### config.mk
export PLATFORM = ihp-sg13g2
export DESIGN_NAME = pi_loop_sequencer
export DESIGN_NICKNAME = d
export VERILOG_FILES = /design/src/rtl/pi_loop_sequencer_pkg.sv /design/src/rtl/pi_saturate.sv /design/src/rtl/pi_loop_sequencer.sv
export SDC_FILE = /design/constraint.sdc
export NUM_CORES = 1
export LEC_CHECK = 0
export ABC_AREA = 1
export BUFFER_PORTS_ARGS = -buffer_cell sg13g2_buf_2
export CAP_MARGIN = 20
export CORE_ASPECT_RATIO = 2
export CORE_MARGIN = 24
export CORE_UTILIZATION = 24
export CTS_CLUSTER_DIAMETER = 60
export DETAILED_ROUTE_END_ITERATION = 8
export GPL_TIMING_DRIVEN = 0
export PLACE_DENSITY = 0.47
export SLEW_MARGIN = 20
export SYNTH_ARGS = -nofsm -noshare
export SYNTH_HDL_FRONTEND = slang
export SYNTH_SLANG_ARGS = --single-unit
### constraint.sdc
create_clock -name clk -period 3.2 [get_ports clk]
set_input_delay 0.16 -clock clk [delete_from_list [all_inputs] [get_ports clk]]
set_output_delay 0.16 -clock clk [all_outputs]
set_load 0.05 [all_outputs]
### src/rtl/pi_loop_sequencer_pkg.sv
// rtl/pi_loop_sequencer_pkg.sv - FSM encodings and DAC range helpers for the PI loop sequencer
package pi_loop_sequencer_pkg;

    localparam logic [1:0] ST_IDLE  = 2'd0;
    localparam logic [1:0] ST_WAIT  = 2'd1;
    localparam logic [1:0] ST_APPLY = 2'd2;
    localparam logic [1:0] ST_SEND  = 2'd3;

    // Largest positive DAC code for a signed word of width w
    function automatic logic signed [63:0] dac_max(input int w);
        return (64'sd1 <<< (w - 1)) - 64'sd1;
    endfunction

    // Most negative DAC code for a signed word of width w
    function automatic logic signed [63:0] dac_min(input int w);
        return -(64'sd1 <<< (w - 1));
    endfunction

endpackage

### src/rtl/pi_saturate.sv
// rtl/pi_saturate.sv - arithmetic right shift followed by a signed clip to [lo, hi]
module pi_saturate #(
    parameter int WIDTH = 32,
    parameter int SHIFT = 0
) (
    input  logic signed [WIDTH-1:0] din,
    input  logic signed [WIDTH-1:0] lo,
    input  logic signed [WIDTH-1:0] hi,
    output logic signed [WIDTH-1:0] value,
    output logic                    clipped
);

    logic signed [WIDTH-1:0] shifted;

    // Shift first so the clip limits apply to the scaled value
    always_comb begin
        shifted = din >>> SHIFT;
        value   = shifted;
        clipped = 1'b0;
        if (shifted > hi) begin
            value   = hi;
            clipped = 1'b1;
        end else if (shifted < lo) begin
            value   = lo;
            clipped = 1'b1;
        end
    end

endmodule

### src/rtl/pi_loop_sequencer.sv
// rtl/pi_loop_sequencer.sv - sample-rate sequencer around the external pd_pipeline block
module pi_loop_sequencer
    import pi_loop_sequencer_pkg::*;
#(
    parameter int                 INPUT_WIDTH    = 18,
    parameter int                 OUTPUT_WIDTH   = 32,
    parameter int                 DAC_WIDTH      = 20,
    parameter int                 PIPE_LATENCY   = 4,
    parameter int                 SHIFT          = 0,
    parameter logic signed [63:0] INTEGRAL_LIMIT = 64'sd1073741823
) (
    input  logic                    clk,
    input  logic                    rst_L,
    input  logic                    enable,
    input  logic                    integral_clear,
    input  logic [INPUT_WIDTH-1:0]  setpoint,
    input  logic [INPUT_WIDTH-1:0]  kp,
    input  logic [INPUT_WIDTH-1:0]  ki,
    input  logic [INPUT_WIDTH-1:0]  sample,
    input  logic                    sample_valid,
    output logic                    sample_ready,
    output logic [INPUT_WIDTH-1:0]  pl_actual,
    output logic [INPUT_WIDTH-1:0]  pl_setpoint,
    output logic [INPUT_WIDTH-1:0]  pl_kp,
    output logic [INPUT_WIDTH-1:0]  pl_ki,
    output logic [OUTPUT_WIDTH-1:0] pl_integral_input,
    input  logic [OUTPUT_WIDTH-1:0] pl_integral_result,
    input  logic [OUTPUT_WIDTH-1:0] pl_pd_result,
    output logic [DAC_WIDTH-1:0]    dac_value,
    output logic                    dac_valid,
    input  logic                    dac_ready,
    output logic                    saturated,
    output logic                    busy
);

    localparam logic signed [63:0]             DAC_MAX_W = dac_max(DAC_WIDTH);
    localparam logic signed [63:0]             DAC_MIN_W = dac_min(DAC_WIDTH);
    localparam logic signed [OUTPUT_WIDTH-1:0] DAC_MAX   = DAC_MAX_W[OUTPUT_WIDTH-1:0];
    localparam logic signed [OUTPUT_WIDTH-1:0] DAC_MIN   = DAC_MIN_W[OUTPUT_WIDTH-1:0];
    localparam logic signed [OUTPUT_WIDTH-1:0] INT_MAX   = INTEGRAL_LIMIT[OUTPUT_WIDTH-1:0];
    localparam logic signed [OUTPUT_WIDTH-1:0] INT_MIN   = -INT_MAX;
    localparam logic [7:0]                     CNT_LAST  = 8'(PIPE_LATENCY - 1);

    logic [1:0]                     state;
    logic [7:0]                     cnt;
    logic signed [OUTPUT_WIDTH-1:0] integral_q;
    logic signed [OUTPUT_WIDTH-1:0] dac_sat;
    logic                           dac_clipped;
    logic signed [OUTPUT_WIDTH-1:0] int_next;
    logic                           int_clamp_unused;
    logic                           clip_high;
    logic                           clip_low;
    logic                           windup_hold;

    pi_saturate #(
        .WIDTH (OUTPUT_WIDTH),
        .SHIFT (SHIFT)
    ) u_dac_sat (
        .din     (pl_pd_result),
        .lo      (DAC_MIN),
        .hi      (DAC_MAX),
        .value   (dac_sat),
        .clipped (dac_clipped)
    );

    pi_saturate #(
        .WIDTH (OUTPUT_WIDTH),
        .SHIFT (0)
    ) u_int_clamp (
        .din     (pl_integral_result),
        .lo      (INT_MIN),
        .hi      (INT_MAX),
        .value   (int_next),
        .clipped (int_clamp_unused)
    );

    assign sample_ready      = (state == ST_IDLE) && enable;
    assign dac_valid         = (state == ST_SEND);
    assign busy              = (state != ST_IDLE);
    assign pl_integral_input = integral_q;

    // A clip to the max code can only be the high rail since DAC_MIN != DAC_MAX
    // Anti-windup: refuse integral moves that would push further into the active rail
    always_comb begin
        clip_high   = dac_clipped && (dac_sat == DAC_MAX);
        clip_low    = dac_clipped && !clip_high;
        windup_hold = (clip_high && (int_next > integral_q)) ||
                      (clip_low  && (int_next < integral_q));
    end

    // Sequencer FSM, pipeline input holding, DAC output and integral state
    always_ff @(posedge clk) begin
        if (!rst_L) begin
            state       <= ST_IDLE;
            cnt         <= '0;
            pl_actual   <= '0;
            pl_setpoint <= '0;
            pl_kp       <= '0;
            pl_ki       <= '0;
            integral_q  <= '0;
            dac_value   <= '0;
            saturated   <= 1'b0;
        end else begin
            case (state)
                ST_IDLE: begin
                    if (sample_valid && enable) begin
                        pl_actual   <= sample;
                        pl_setpoint <= setpoint;
                        pl_kp       <= kp;
                        pl_ki       <= ki;
                        cnt         <= '0;
                        state       <= ST_WAIT;
                    end
                end
                ST_WAIT: begin
                    cnt <= cnt + 8'd1;
                    if (cnt == CNT_LAST) begin
                        state <= ST_APPLY;
                    end
                end
                ST_APPLY: begin
                    dac_value <= dac_sat[DAC_WIDTH-1:0];
                    saturated <= dac_clipped;
                    if (!windup_hold) begin
                        integral_q <= int_next;
                    end
                    state <= ST_SEND;
                end
                ST_SEND: begin
                    if (dac_ready) begin
                        state <= ST_IDLE;
                    end
                end
                default: state <= ST_IDLE;
            endcase
            // Clear wins over any same-cycle writeback
            if (integral_clear) begin
                integral_q <= '0;
            end
        end
    end

endmodule
==> metrics, run 1 <==
n_taps 0; P&R area growth vs syn 51.4%; pre-CTS setup slack -0.538 ns; TritonCTS clock tree built; Slew Viols, Final 0; failing checks max-fanout violations; port bufs roughly 270; Worst-Skew Late Latency 0.30 ns; number of detailed-route iterations in the first pass 4; Metal3 routed WL 19.9 mm; CP arrival 3.19 ns; CP Max Fanout 8; Syn Area/Cell 14.3 sq um; DR WL/cell 29.8 microns; placed insts 1,374; Synth Warn # 1; root buffer cell buf_16; unique cell type count in the Yosys netlist 33; total gr overflow 0; worst relative slew slack 87.3%; Synth area leaders dfrbpq_1 (50%), a21oi_1 (7.9%), o21ai_1 (7.4%); register area share after synthesis between 40% and 50%; WL Metal2 23.1 mm; final hold slack 0.0359 ns; Iteration-0 DRC Markers about 340; fin cells 1,477; slowest stage delay, CP 0.20 ns; gr usage total 7.28%; clk slew on worst S/H paths 0.02 ns; DP Wirelength 37.0 mm; Worst Path Class, Setup in -> reg; Setup crit end kind register; startpoint types input port; Nets 1,615; via count of the routed design 7,613; Routed Antenna Nets 0; layout cell share with drive strength beyond 1 27.6%; Max-Cap Viols 0; clk buf depth 3; f_max approximately 330 MHz; gpl congestion 0.602; Worst Skew 0.0146 ns; Worst Tran Pin Value 0.319 ns; vias per cell 5.15; initial antenna violation count 0; Worst path most repeated cell nand2_2; leading area contributor after synthesis dfrbpq_1; run status finished with violations; Total Routed Length between 40 and 50 mm; max-fanout violation count 1; Rows a little under 90; Synth Instances 923; Metal4 usage 0%; hold crit path type in -> reg; flops & latches, synth about 130; DRC violations left 0; synthesized area 13,200 sq um; Final Hold Vio Count 0; Core Area 54,500 sq um; die area between 80,000 and 90,000 sq um; period utilization between 90% and 100%; vias in the first global route roughly 8,000; Metal3 GRT Util between 10% and 20%; Leak Pwr 2280 nW; WL Metal4 984 microns; CP max stage cell xor2_1; peak supply drop 0.00507 V; Num CTS Buffers 49; minimum clock period 3.01 ns; Antenna Cells 0; Metal2 Usage GRT between 15 and 20%; H-tree levels 5; CTS sink cnt roughly 130; die height 380 microns; first-pass GRT wire length 63.0 mm; Die Wd approximately 210 microns; endpoints failing setup 0; largest net degree at the start of global routing 17; PnR worst setup slack between 0.15 and 0.2 ns; Cell Pwr Density 294 nW/um^2; Fill cells 3,547; effective utilization at floorplan 24.3%; I/O pin count 270; Synth top area share between 40% and 50%; Critical Path RT 3.37 ns; gr busiest metal Metal2
[synthesized netlist by cell type]
cell type      number
tiehi               1
nor4_1              6
buf_2               4
inv_1             129
nand2_1           116
xor2_1              2
nand3_1            43
dfrbpq_1          134
nor3_2              1
buf_4               6
a21o_1              1
nand3b_1            2
nand4_1             5
nor2_2             48
a221oi_1            3
or2_1               1
o21ai_1           108
nor3_1             12
nand2b_1           13
inv_8               1
buf_1              35
a22oi_1             5
nor2b_1            15
dlygate4sd2_1       2
and2_1              3
nand2_2             9
buf_16              2
nor2_1             88
a21oi_2             4
xnor2_1             3
nor2b_2             3
buf_8               3
a21oi_1           115
[metal layers]
metal	vias to the layer above	part of all wire, %
Metal1	4045	-
Metal2	3440	53
Metal3	128	45
Metal4	0	2.2
Metal5	-	0
[logic make-up (layout without fill, tap and decap cells)]
group,Yosys count,in the layout,synth area share (%)
other,1,134,0.0549
XOR/XNOR,5,5,0.549
flip-flops,134,134,49.7
AND/OR/NAND/NOR,365,365,23.4
buffers and inverters,182,603,9.75
AO/OA/AOI/OAI,236,236,16.6
[cells in the final DEF, fill, tap and decap left out, types with 2 or more instances in the layout]
master	Yosys	routed
dlygate4sd2_1	2	2
buf_8	3	4
nor2b_1	15	15
dlygate4sd3_1	0	42
nand2_1	116	116
a221oi_1	3	3
nor2_1	88	88
nand2b_1	13	13
nor3_2	1	2
nand3b_1	2	2
and2_1	3	3
xor2_1	2	2
buf_1	35	84
nor4_1	6	5
tiehi	1	134
nand4_1	5	5
nor2b_2	3	3
buf_16	2	51
inv_1	129	135
xnor2_1	3	3
dfrbpq_1	134	134
buf_2	4	277
o21ai_1	108	108
a21oi_1	115	115
buf_4	6	7
nand3_1	43	43
nor2_2	48	48
a22oi_1	5	5
nor3_1	12	11
a21oi_2	4	4
nand2_2	9	9
[what timing repair did]
action                     in CTS  in global routing
setup buffers                   3                  3
hold endpoints to repair       38                  4
setup endpoints to repair      16                 28
pin swaps                       1                  1
resized for setup               3                  4
hold buffers                   38                  4
[state kept, by name (all words and copies together), names as in the netlist]
| register | cells |
|---|---|
| pl_setpoint | 18 |
| pl_actual | 18 |
| pl_kp | 18 |
| saturated | 1 |
| cnt | 8 |
| pl_ki | 18 |
| dac_value | 20 |
| state | 2 |
| pl_integral_input | 31 |
[worst max-delay path: cells and delay by family]
kind,cells,cell delay (ns)
AOI/OAI and AO/OA,2,0.21
xor gates and xnor gates,1,0.20
and+or+nand+nor,14,1.18
buffers and inverters,13,1.41
[final timing paths]
kind | cells past startpoint | slack (ns) | startpoint | end
hold reg to reg | 2 | 0.29 | cnt[3] | cnt[3]
setup / recovery | 30 | 0.19 | pl_integral_result[20] | pl_integral_input[14]
hold / removal | 3 | 0.04 | setpoint[17] | pl_setpoint[17]
setup reg to reg | 21 | 1.14 | pl_integral_input[7] | pl_integral_input[14]
[final cells by class]
cell class | count | area (sq um) | share of cell area, %
inverter | 130 | 720 | 3.60
sequential | 134 | 6560 | 32.8
buffer | 52 | 568 | 2.84
clock buffer | 49 | 2220 | 11.1
timing repair buffer | 366 | 3560 | 17.8
clock inverter | 6 | 32.7 | 0.163
multi-input combinational | 606 | 5370 | 26.8
tie | 134 | 973 | 4.86
[stage by stage]
stage          TNS [ns]  power (mW)  util [%]  cell area (sq um)
2_1_floorplan         0        2.65         -              14200
3_3_place_gp          0        2.84      30.5              16600
3_5_place_dp     -11.78        2.86      31.2              17000
4_1_cts               0        5.92      36.6              19900
5_1_grt        -0.00362        6.07      36.7              20000
6_report              0        5.87      36.7              20000
[report_power, final]
group | total, mW | switching [mW] | internal (mW)
Clock | 3.00 | 0.778 | 2.22
Sequential | 2.37 | 0.0226 | 2.35
Combinational | 0.500 | 0.320 | 0.180
No activity file was read; power rests on OpenSTA's default activity.
==> inputs of run 2 (changes only) <==
ABC_AREA = default   (was 1)
==> run 2 against run 1 <==
Effect of this change: the run still ends with max-fanout violations unresolved; cell area up 4.0%; global-route usage is 0.19 points higher; sequential cell count unchanged; total power down 0.45%; first-iteration DRC count grew 67%; cell count decreased by 3.1%; setup slack improved by 0.00062 ns; non-clock buffer count shrank 27; clock skew down 0.0055 ns; fmax about the same; critical path type unchanged; critical endpoint is now pl_integral_input[25].
==> metrics, run 2 <==
Synth Warn # 1 (unchanged); clk buf depth 3 (unchanged); Total Routed Length 50.7 mm (+15%); Cell Pwr Density 281 nW/um^2 (-4.3%); post-route cell area 20,800 sq um (+4.0%); Hold-fix buffers, CTS 0 (-100%); Synth top area share 44.4% (-5.3 points); I/O pin count 270 (unchanged); most frequent cells after synthesis dfrbpq_1 (134), mux2_1 (105), and2_1 (98); minimum clock period 3.01 ns (-0.000616 ns); peak supply drop 0.00308 V (-39%); Worst Tran Pin Value 0.487 ns (+0.168 ns); hold crit path type in -> reg; f_max 332 MHz (about the same); CP arrival 3.18 ns (about the same); Leak Pwr 2620 nW (+15%); run status finished with violations; final hold slack 0.0956 ns (+0.0597 ns); Slew Viols, Final 0 (unchanged); Synth Instances 925 (+0.22%); Synth area leaders dfrbpq_1 (44%), mux2_1 (13%), and2_1 (6.0%); port bufs 259 (-3.4%); leading area contributor after synthesis dfrbpq_1; initial antenna violation count 0 (unchanged); Worst-Skew Late Latency 0.29 ns (about the same); Rows 92 (+5.7%); clk slew on worst S/H paths 0.02 ns (about the same); most common cell after layout, fill and taps aside buf_2; Synth Flop Type dfrbpq_1; vias in the first global route 8,387 (+5.1%); Nets 1,569 (-2.8%); DR WL/cell 35.4 microns (+19%); total gr overflow 0 (unchanged); count leader, synth dfrbpq_1; Antenna Cells 0 (unchanged); period utilization 94.2% (about the same); root buffer cell buf_16; layout cell share with drive strength beyond 1 24.0% (-3.6 points); Worst Skew 0.00908 ns (-0.00554 ns); failing checks max-fanout violations; gr usage total 7.47% (+0.19 points); Core Area 60,900 sq um (+12%); worst relative slew slack 80.6% (-6.7 points); TritonCTS clock tree built; gpl congestion 0.584 (-2.9%); P&R area growth vs syn 40.6%; RSZ-0062 raised after global routing false; number of detailed-route iterations in the first pass 5 (+1); DP Wirelength 42.8 mm (+16%); first-pass GRT wire length 70.9 mm (+13%); Worst Path Class, Setup in -> reg; max-fanout violation count 1 (unchanged); total power 5.85 mW (-0.45%); via count of the routed design 8,324 (+9.3%); hold path startpoint dac_ready; Final Hold Vio Count 0 (unchanged); RR Startpoint pl_integral_input[14]; vias per cell 5.82 (+13%); Critical path origin pl_integral_result[31]; largest net degree at the start of global routing 17 (unchanged); unique cell type count in the Yosys netlist 34 (+3.0%); register area share after synthesis 44.4% (-5.3 points); Num CTS Buffers 49 (unchanged); Syn Area/Cell 16.0 sq um (+12%); startpoint types input port; Die Wd 224 microns (+4.5%); Post-DP Area 18,500 sq um (+9.0%); Critical Path RT 3.37 ns (about the same); max reg flops 31 (unchanged); endpoints failing setup 0 (unchanged); Routed Antenna Nets 0 (unchanged); commonest non-fill, non-tap cells in the layout buf_2 (274), dfrbpq_1 (134), tiehi (134); H-tree levels 5 (unchanged); CP Max Fanout 8 (unchanged); die area 89,200 sq um (+9.8%); Iteration-0 DRC Markers 572 (+67%); synthesized area 14,800 sq um (+12%); die height 399 microns (+5.1%); Max-Cap Viols 0 (unchanged); flops & latches, synth 134 (unchanged); effective utilization at floorplan 24.3% (about the same); CTS sink cnt 134 (unchanged); DRC violations left 0 (unchanged); Setup crit end kind register; n_taps 0 (unchanged)
## run 2: final cells by class
type | instances | area (sq um)
tie cells | 134 | 973
clock buffers | 49 | 2220
clock inverters | 6 | 32.7
flip-flops and latches | 134 | 6560
inverters | 44 | 240
repair buffers | 318 | 2780
plain buffers | 73 | 733
multi-input cells | 673 | 7260
fillers | 4071 | 40100
## run 2: logic make-up after synthesis
| family | after synthesis | share of synthesized area, % |
|---|---|---|
| other cells | 1 | 0.0491 |
| flops | 134 | 44.4 |
| mux | 105 | 12.9 |
| buf+inv | 117 | 6.57 |
| compound gates | 178 | 12.2 |
| xor+xnor | 4 | 0.392 |
| simple gates | 386 | 23.5 |
## run 2: stage by stage
stage                     std cells  util (%)  setup TNS (ns)  worst slack [ns]
after floorplan                1058         -               0              1.26
after global placement         1317      29.7               0             0.391
after detailed placement       1371      30.4           -6.30            -0.276
after CTS                      1426      34.1               0            0.0416
after global routing           1431      34.1               0            0.0243
final                          1431      34.1               0             0.187
## run 2: path summary, 6_finish.rpt
check	slack [ns]	depth (start not counted)	end
worst min register to register	0.32	2	dac_value[2]
worst max register to register	0.51	14	pl_integral_input[25]
worst min-delay path	0.1	4	state[1]
worst max-delay path	0.19	19	pl_integral_input[25]
## run 2: timing repair
action	CTS	global route
setup buffers	0	5
gates resized for setup	0	3
hold endpoints to repair	0	0
endpoints found under the setup margin	0	24
## run 2: where the power goes
group	total (mW)	internal (mW)	switching, mW
clock	3.01	2.22	0.786
sequential	2.34	2.33	0.0149
combinational	0.494	0.197	0.298
total	5.85	4.75	1.10
## run 2: routing by layer
metal | global-route usage, % | routed length, microns
Metal5 | 0 | 1
Metal3 | 11.6 | 22400
Metal4 | 0.932 | 4630
Metal2 | 18.2 | 23700
## run 2: critical path, stage by stage
cell	delay, ns
buf_2	0.07
buf_1	0.16
buf_2	0.13
buf_1	0.17
buf_2	0.14
buf_1	0.21
o21ai_1	0.15
o21ai_1	0.07
a221oi_1	0.28
nand3b_1	0.15
nor4_1	0.32
a221oi_1	0.16
buf_2	0.12
nand3b_1	0.10
nand4_1	0.07
buf_4	0.15
buf_16	0.09
buf_1	0.25
mux2_1	0.23
